[src/rtl/apb_master_mux.sv]
// apb_master_mux: APB requester with a valid/ready command port and an
// address decoder driving NUM_SLV one-hot slave selects. Each command runs
// the APB SETUP/ACCESS sequence and returns a coded response
// (00 OK, 01 SLVERR, 10 timeout, 11 decode error).
// Optional feature: define APB_TIMEOUT_EN to abort an ACCESS phase after
// TIMEOUT consecutive cycles with ready low; without it ACCESS waits forever.
module apb_master_mux #(
  parameter int ADDR_W  = 8,
  parameter int DATA_W  = 32,
  parameter int NUM_SLV = 4,
  parameter int SLV_AW  = 5,
  parameter int TIMEOUT = 20,
  parameter int TO_W    = 8
) (
  input  logic                      apb_clk,
  input  logic                      apb_reset,
  input  logic                      cmd_valid,
  output logic                      cmd_ready,
  input  logic [ADDR_W-1:0]         cmd_addr,
  input  logic                      cmd_write,
  input  logic [DATA_W-1:0]         cmd_wdata,
  output logic                      rsp_valid,
  output logic [1:0]                rsp_err,
  output logic [DATA_W-1:0]         rsp_rdata,
  output logic [ADDR_W-1:0]         apb_addr,
  output logic                      apb_write,
  output logic [DATA_W-1:0]         apb_wdata,
  output logic [NUM_SLV-1:0]        apb_selx,
  output logic                      apb_en,
  input  logic [NUM_SLV*DATA_W-1:0] apb_rdata,
  input  logic [NUM_SLV-1:0]        apb_ready,
  input  logic [NUM_SLV-1:0]        apb_slverr
);

  localparam int IDX_W = ADDR_W - SLV_AW;

  localparam logic [1:0] RSP_OK      = 2'b00;
  localparam logic [1:0] RSP_SLVERR  = 2'b01;
  localparam logic [1:0] RSP_TIMEOUT = 2'b10;
  localparam logic [1:0] RSP_DECERR  = 2'b11;

  typedef enum logic [1:0] {S_IDLE, S_SETUP, S_ACCESS, S_RESP} state_e;

  state_e              state_q, state_d;
  logic                cmd_ready_q, cmd_ready_d;
  logic                rsp_valid_q, rsp_valid_d;
  logic [1:0]          rsp_err_q, rsp_err_d;
  logic [DATA_W-1:0]   rsp_rdata_q, rsp_rdata_d;
  logic [ADDR_W-1:0]   addr_q, addr_d;
  logic                write_q, write_d;
  logic [DATA_W-1:0]   wdata_q, wdata_d;
  logic [NUM_SLV-1:0]  selx_q, selx_d;
  logic                en_q, en_d;
`ifdef APB_TIMEOUT_EN
  logic [TO_W-1:0]     cnt_q, cnt_d;
`endif

  logic [IDX_W-1:0]    cmd_idx;
  logic [NUM_SLV-1:0]  dec_oh;
  logic                ready_mux;
  logic                slverr_mux;
  logic [DATA_W-1:0]   rdata_mux;

  assign cmd_idx = cmd_addr[ADDR_W-1:SLV_AW];

  // Decode the command's region index into a one-hot select; all zero means
  // the address falls outside the populated slaves.
  always_comb begin
    dec_oh = '0;
    for (int i = 0; i < NUM_SLV; i++) begin
      if (cmd_idx == IDX_W'(i)) dec_oh[i] = 1'b1;
    end
  end

  // Return-path mux: the registered select gates out every other slave.
  always_comb begin
    ready_mux  = |(apb_ready & selx_q);
    slverr_mux = |(apb_slverr & selx_q);
    rdata_mux  = '0;
    for (int i = 0; i < NUM_SLV; i++) begin
      rdata_mux = rdata_mux | (apb_rdata[i*DATA_W +: DATA_W] & {DATA_W{selx_q[i]}});
    end
  end

  // Next-state logic; every output register's next value is computed here
  // so all outputs come straight from flops.
  always_comb begin
    // NOTE: every target gets a default before the case so no path leaves a
    // signal unassigned, which would otherwise infer a latch.
    state_d     = state_q;
    cmd_ready_d = 1'b0;
    rsp_valid_d = 1'b0;
    rsp_err_d   = rsp_err_q;
    rsp_rdata_d = rsp_rdata_q;
    addr_d      = addr_q;
    write_d     = write_q;
    wdata_d     = wdata_q;
    selx_d      = selx_q;
    en_d        = en_q;
`ifdef APB_TIMEOUT_EN
    cnt_d       = cnt_q;
`endif
    unique case (state_q)
      S_IDLE: begin
        cmd_ready_d = 1'b1;
        if (cmd_valid && cmd_ready_q) begin
          cmd_ready_d = 1'b0;
          addr_d      = cmd_addr;
          write_d     = cmd_write;
          wdata_d     = cmd_write ? cmd_wdata : '0;
          if (|dec_oh) begin
            state_d = S_SETUP;
            selx_d  = dec_oh;
`ifdef APB_TIMEOUT_EN
            cnt_d   = '0;
`endif
          end else begin
            state_d     = S_RESP;
            rsp_valid_d = 1'b1;
            rsp_err_d   = RSP_DECERR;
            rsp_rdata_d = '0;
          end
        end
      end
      S_SETUP: begin
        state_d = S_ACCESS;
        en_d    = 1'b1;
      end
      S_ACCESS: begin
        if (ready_mux) begin
          state_d     = S_RESP;
          selx_d      = '0;
          en_d        = 1'b0;
          rsp_valid_d = 1'b1;
          rsp_err_d   = slverr_mux ? RSP_SLVERR : RSP_OK;
          rsp_rdata_d = (!write_q && !slverr_mux) ? rdata_mux : '0;
        end
`ifdef APB_TIMEOUT_EN
        else if (cnt_q == TO_W'(TIMEOUT - 1)) begin
          state_d     = S_RESP;
          selx_d      = '0;
          en_d        = 1'b0;
          rsp_valid_d = 1'b1;
          rsp_err_d   = RSP_TIMEOUT;
          rsp_rdata_d = '0;
        end else begin
          cnt_d = cnt_q + 1'b1;
        end
`endif
      end
      S_RESP: begin
        state_d     = S_IDLE;
        cmd_ready_d = 1'b1;
      end
      default: begin
        state_d     = S_IDLE;
        cmd_ready_d = 1'b1;
        selx_d      = '0;
        en_d        = 1'b0;
      end
    endcase
  end

  // State and output registers with synchronous reset.
  always_ff @(posedge apb_clk) begin
    // NOTE: non-blocking assignments so every flop samples pre-edge values.
    if (apb_reset) begin
      state_q     <= S_IDLE;
      cmd_ready_q <= 1'b1;
      rsp_valid_q <= 1'b0;
      rsp_err_q   <= RSP_OK;
      rsp_rdata_q <= '0;
      addr_q      <= '0;
      write_q     <= 1'b0;
      wdata_q     <= '0;
      selx_q      <= '0;
      en_q        <= 1'b0;
`ifdef APB_TIMEOUT_EN
      cnt_q       <= '0;
`endif
    end else begin
      state_q     <= state_d;
      cmd_ready_q <= cmd_ready_d;
      rsp_valid_q <= rsp_valid_d;
      rsp_err_q   <= rsp_err_d;
      rsp_rdata_q <= rsp_rdata_d;
      addr_q      <= addr_d;
      write_q     <= write_d;
      wdata_q     <= wdata_d;
      selx_q      <= selx_d;
      en_q        <= en_d;
`ifdef APB_TIMEOUT_EN
      cnt_q       <= cnt_d;
`endif
    end
  end

  assign cmd_ready = cmd_ready_q;
  assign rsp_valid = rsp_valid_q;
  assign rsp_err   = rsp_err_q;
  assign rsp_rdata = rsp_rdata_q;
  assign apb_addr  = addr_q;
  assign apb_write = write_q;
  assign apb_wdata = wdata_q;
  assign apb_selx  = selx_q;
  assign apb_en    = en_q;

endmodule

[config.mk]
export PLATFORM = asap7
export DESIGN_NAME = apb_master_mux
export DESIGN_NICKNAME = d
export VERILOG_FILES = /design/src/rtl/apb_master_mux.sv
export SDC_FILE = /design/constraint.sdc
export NUM_CORES = 1
export LEC_CHECK = 0
export BUFFER_PORTS_ARGS = -buffer_cell BUFx2_ASAP7_75t_R
export CAP_MARGIN = 20
export CORE_UTILIZATION = 40
export CORNER = BC
export DETAILED_ROUTE_END_ITERATION = 8
export PLACE_DENSITY = 0.71
export RECOVER_POWER = 50
export SLEW_MARGIN = 20
export SYNTH_ARGS = -nofsm -noshare
export SYNTH_HDL_FRONTEND = slang
export SYNTH_SLANG_ARGS = --single-unit
[constraint.sdc]
# times in ps, capacitances in fF
create_clock -name apb_clk -period 270 [get_ports apb_clk]
set_input_delay 81 -clock apb_clk [delete_from_list [all_inputs] [get_ports apb_clk]]
set_output_delay 81 -clock apb_clk [all_outputs]
set_load 5 [all_outputs]
; Word-level counts from Yosys, hierarchy flattened
; Cells that the tools add are included.
[op_classes]
n_addsub = 0
multipliers = 0
n_div = 0
order_cmp = 0
eq_ne = 10
shift = 0
n_mux = 31
n_bitwise = 9
n_reduce_logical = 16
[ops]
columns = operator, count
row1 = two-way mux 32 bit, 5
row2 = bitwise AND 32 bit, 4
row3 = bitwise OR 32 bit, 3
row4 = one-hot mux 32 bit (2 select lines), 1
row5 = two-way mux 2 bit, 6
row6 = two-way mux 4 bit, 3
row7 = OR reduction 4 bit, 3
row8 = two-way mux 1 bit, 10
row9 = bitwise AND 4 bit, 2
row10 = inequality test 2 bit (second input constant), 4
row11 = one-hot mux 2 bit (4 select lines), 1
row12 = one-hot mux 4 bit (2 select lines), 1
row13 = AND reduction 4 bit, 2
row14 = equality test 3 x 2 -> 1 bit (second input constant), 2
row15 = one-hot mux 1 bit (2 select lines), 3
row16 = AND reduction 2 bit, 3
row17 = equality test 2 bit (second input constant), 2
row18 = one-hot mux 2 bit (2 select lines), 1
row19 = nonzero test 2 bit, 2
row20 = equality test 3 x 1 -> 1 bit (second input constant), 1
row21 = logical NOT 3 bit, 1
row22 = equality test 2 x 1 -> 1 bit (second input constant), 1
row23 = logical AND 1 bit, 2
row24 = logical NOT 1 bit, 2
row25 = logical NOT 2 bit, 1
[word_totals]
reg_bits = 84
latchBits = 0
ram_bits = 0
mem_bits_ro = 0
input_bits = 180
memories = 0

; Depth between registers and ports, before layout
[depth]
word_depth = 7
depth_mapped = 8
mapped_depth_nobuf = 5

; Least setup slack after synthesis
; Ideal clock, no wire load.
[synth_timing]
kind = input -> register
startpoint = input port apb_reset
endpoint = register rsp_rdata_q[12] (netlist: rsp_rdata[12])
arrival_ps = 202.0
t_required_ps = 255.0
path_slack_ps = 53.0
stages = 6
cell_sequence = BUFx2 INVx1 AND5x2 BUFx2 OA211x2 AO21x2
[synth_rtl]
columns = item, line
row1 = start: declaration, 16  ; input logic apb_reset,
row2 = end signal: assignment, 186  ; rsp_rdata_q <= rsp_rdata_d;
row3 = end: declaration, 48  ; logic [DATA_W-1:0] rsp_rdata_q, rsp_rdata_d;

; Worst setup path after layout
[layout_timing]
startpoint = register selx_q[1] (netlist: apb_selx[1])
endpoint = output port apb_selx[1]
[layout_rtl]
columns = item, line
row1 = start: declaration, 52  ; logic [NUM_SLV-1:0] selx_q, selx_d;
row2 = start signal: assignment, 190  ; selx_q <= selx_d;
row3 = end: declaration, 28  ; output logic [NUM_SLV-1:0] apb_selx,
; No word-level cell between the ends.

==> summary by stage <==
Yosys
Of the post-synthesis cell area, the dominant cell type holds 0.370. The portion of the post-synthesis area used by sequential elements is 0.370. After technology mapping, the gate count stands at 536. The average cell area after synthesis is 0.123 um2. The count of yosys warnings during synthesis is 1. The most used standard cell by instance count after synthesis is DFFHQNx1_ASAP7_75t_R.

The netlist uses 29 different library cells. The commonest cells after synthesis are DFFHQNx1_ASAP7_75t_R (84), INVx1_ASAP7_75t_R (80), AO21x1_ASAP7_75t_R (51). The net count of the mapped netlist is 716. The most area-hungry cell type in the Yosys netlist is DFFHQNx1_ASAP7_75t_R. For this run, the leading register cell type out of synthesis is DFFHQNx1_ASAP7_75t_R.

After synthesis, the share of flip-flops with an asynchronous set or reset is 0. Sorting the synthesized cells by area gives the leading types as DFFHQNx1_ASAP7_75t_R (37%), AO221x1_ASAP7_75t_R (7.1%), OA211x2_ASAP7_75t_R (7.1%), AO21x1_ASAP7_75t_R (6.7%), AO22x1_ASAP7_75t_R (6.7%). Summing every instance area after synthesis gives 66.1 um2. In this run, synthesis produced a sequential element count of 84.

Clock network
TritonCTS created 9 clock buffers. The later pin in the worst-skew pair is clocked with a latency of 47 ps. The TritonCTS clock tree is built.

The number of buffers on the longest clock path is 2. The number of instances resized during post-cts repair is 0. The post-CTS setup-driven buffer insertion count is 0.

The cell at the root of the clock tree is BUFx4_ASAP7_75t_R. The clock-pin transition on the worst setup and hold timing paths is 18 ps. For this design, the CTS-stage hold fixing added 0 buffers. The H-tree depth is 3. The number of clock sinks is 84.

Floorplanning
The effective utilization at floorplan is 0.407. During I/O placement, the number of pins put on the boundary was 262. The core box area is 162 um2. The floorplan has 47 rows. The die boundary width is 14.9 um. The area of the die is 221 um2. From bottom edge to top edge, the die measures 14.9 um.

Finish
The post-layout net count is 951. Compared with the post-synthesis result, the final layout area differs by 30.4%. Counting the fill cells in the layout gives 872. The share of final-layout standard cells stronger than drive strength 1 is 0.522.

For this run, the share of the core covered by cells in the final layout is 0.531. The finished layout holds 868 standard cells, fillers aside. The number of antenna repair diodes is 0.

Route
The wire length after detailed routing is 1880 um. After detailed routing, the M4 layer carries 248 um of wire. The detail-routed via count per cell is 6.95. The post-detailed-route DRC marker count is 0. The wire length on M2 is 673 um.

The first TritonRoute pass finished after 4 iterations. The routed layout has 6036 vias. After the first detailed-routing iteration, the DRC count stood at 137.

The wire length on M3 is 821 um. The detail-routed net length per standard cell is 2.17 um. The count of nets left with antenna violations once routing finished came out at 0.

Place
The port buffer count is 261. The worst setup timing slack at the placement stage is 25.5 ps. The routability congestion estimate from global placement is 0.555. The wire-length estimate of the detail-placed layout is 1460 um. Counting tap cells, the placed design contains a total of 854 instances.

Worst setup path
For flop-to-flop paths, the worst setup slack is 40 ps. The number of buffers and inverters on the critical path is 3. The family with the most delay on the worst path is buffers and inverters.

The worst setup path startpoint is apb_selx[1]$_SDFFE_PP0P_. The signal on the critical path passes through INVx2 -> BUFx3 -> BUFx2. The largest stage delay on the critical path is 44 ps. The worst reg2reg path startpoint is state_q[1]$_SDFFE_PP0P_. For the worst setup path, the data required time is 189 ps. The element type at the critical path start is a flip-flop.

In this run the worst path has a maximum fanout of 19. The cell with the largest stage delay on the worst path is DFFHQNx1_ASAP7_75t_R. The worst setup path is of the flip-flop to output port kind. The worst path arrival time is 175 ps. The worst setup path is captured at an output port.

Min path
The startpoint of the lowest-slack hold path is rsp_err[1]$_SDFFE_PP0P_. In this run the worst hold path is classified as flip-flop to flip-flop.

Power and ir drop
The power density over the cells is 12600 nW/um2. Across the VDD grid, the largest voltage drop is 0.00343 V. The analysis attributes to cell leakage a power of 56.3 nW.

Timing
On the final layout, the worst clock skew is 2.74 ps. The number of setup violations in the final report is 0. The final hold violation count is 0. The number of slew-limit violations in the final report is 0. Setup repair after global routing left no endpoint under its margin. The slew of the pin with the lowest slew margin is 164 ps. The worst pin sits at a relative slew slack of 0.486. The time the final worst path needs with I/O delays and setup is 256 ps. The setup slack after layout is 13.8 ps. After routing, the total negative slack on setup checks comes to 0 ps. The final period utilization is 0.949. The maximum clock frequency is 3.90 GHz.

Global route
Across every metal layer, demand over resource in global routing totals 0.102. The first global-routing pass estimated 2930 um of wire. The via count of the first global-routing pass is 5725. Entering global routing, the biggest net connects 44 pins.

The overall overflow remaining after global route is 0.

Status
The flow ran to the end, and the final reports show no timing, DRC or antenna violations.

Run
The number of max-cap violations is 0.
power breakdown:
group	internal (W)	leakage, nW	switching, W	total, W
logic	0.000129	41.2	0.000144	0.000273
registers	0.000500	13.8	0.0000112	0.000511
clock network	0.000136	1.32	0.000162	0.000298
placed cells by master, fill, tap and decap left out:
cell type / Yosys / routed
AND2x2_ASAP7_75t_R: 38 / 38
AND2x4_ASAP7_75t_R: 2 / 2
AND3x1_ASAP7_75t_R: 32 / 33
AND5x1_ASAP7_75t_R: 5 / 5
AND5x2_ASAP7_75t_R: 1 / 1
AO21x1_ASAP7_75t_R: 51 / 51
AO21x2_ASAP7_75t_R: 20 / 20
AO221x1_ASAP7_75t_R: 32 / 32
AO22x1_ASAP7_75t_R: 34 / 34
AOI211x1_ASAP7_75t_R: 1 / 1
AOI21x1_ASAP7_75t_R: 1 / 1
AOI22x1_ASAP7_75t_R: 2 / 2
BUFx12_ASAP7_75t_R: 0 / 2
BUFx2_ASAP7_75t_R: 34 / 263
BUFx3_ASAP7_75t_R: 4 / 8
BUFx4_ASAP7_75t_R: 0 / 9
DFFHQNx1_ASAP7_75t_R: 84 / 84
INVx1_ASAP7_75t_R: 80 / 80
INVx2_ASAP7_75t_R: 6 / 6
INVx3_ASAP7_75t_R: 0 / 2
INVx5_ASAP7_75t_R: 0 / 1
NAND2x1_ASAP7_75t_R: 1 / 1
NAND3x1_ASAP7_75t_R: 1 / 1
NOR2x1_ASAP7_75t_R: 41 / 41
NOR2x2_ASAP7_75t_R: 1 / 1
OA211x2_ASAP7_75t_R: 40 / 40
OA21x2_ASAP7_75t_R: 2 / 2
OAI21x1_ASAP7_75t_R: 1 / 1
OR2x2_ASAP7_75t_R: 9 / 9
OR3x1_ASAP7_75t_R: 3 / 3
per-layer routing:
metal | track usage | vias up | part of all wire
M6 | 0 | 0 | 0
M1 | - | 2326 | -
M2 | 0.217 | 3017 | 0.36
M3 | 0.186 | 536 | 0.44
M5 | 0.0490 | 0 | 0.073
M4 | 0.0495 | 157 | 0.13
M7 | 0 | - | 0
flip-flops by register name, indices dropped and copies added (netlist names):
register and cells:
apb_en 1, rsp_valid 1, rsp_err 2, rsp_rdata 32, apb_wdata 32, apb_addr 8, cmd_ready 1, apb_selx 4
state_q 2, apb_write 1
path summary, 6_finish.rpt:
path                                                   end  depth (start not counted)
worst min register to register     rsp_err[1]$_SDFFE_PP0P_                          1
worst max-delay path                           apb_selx[1]                          3
worst min-delay path               rsp_err[1]$_SDFFE_PP0P_                          1
worst max register to register  rsp_rdata[12]$_SDFFE_PP0P_                          5
cell type report:
cell class,count,area [um2],share of cell area
clock inverter,3,0.248,0.00288
sequential,84,24.5,0.284
clock buffer,11,1.39,0.0161
inverter,86,3.85,0.0447
tap,94,2.74,0.0318
timing repair buffer,271,19.9,0.231
multi-input combinational,319,33.6,0.390
stage by stage:
stage / hold slack (ps) / cell area, um2 / power [W]
after floorplan: 35.1 / 66.1 / 0.000721
after global placement: 36.4 / 84.8 / 0.000802
after detailed placement: 36.9 / 84.8 / 0.000804
after CTS: 37.0 / 86.4 / 0.00109
after global routing: 38.2 / 86.2 / 0.00111
final: 37.0 / 86.2 / 0.00108
kinds of logic after synthesis:
logic type / after synthesis / share of synthesized area
compound gates: 184 / 0.321
flops: 84 / 0.370
buf+inv: 133 / 0.120
simple gates: 135 / 0.189
(Power assumes the default switching activity.)
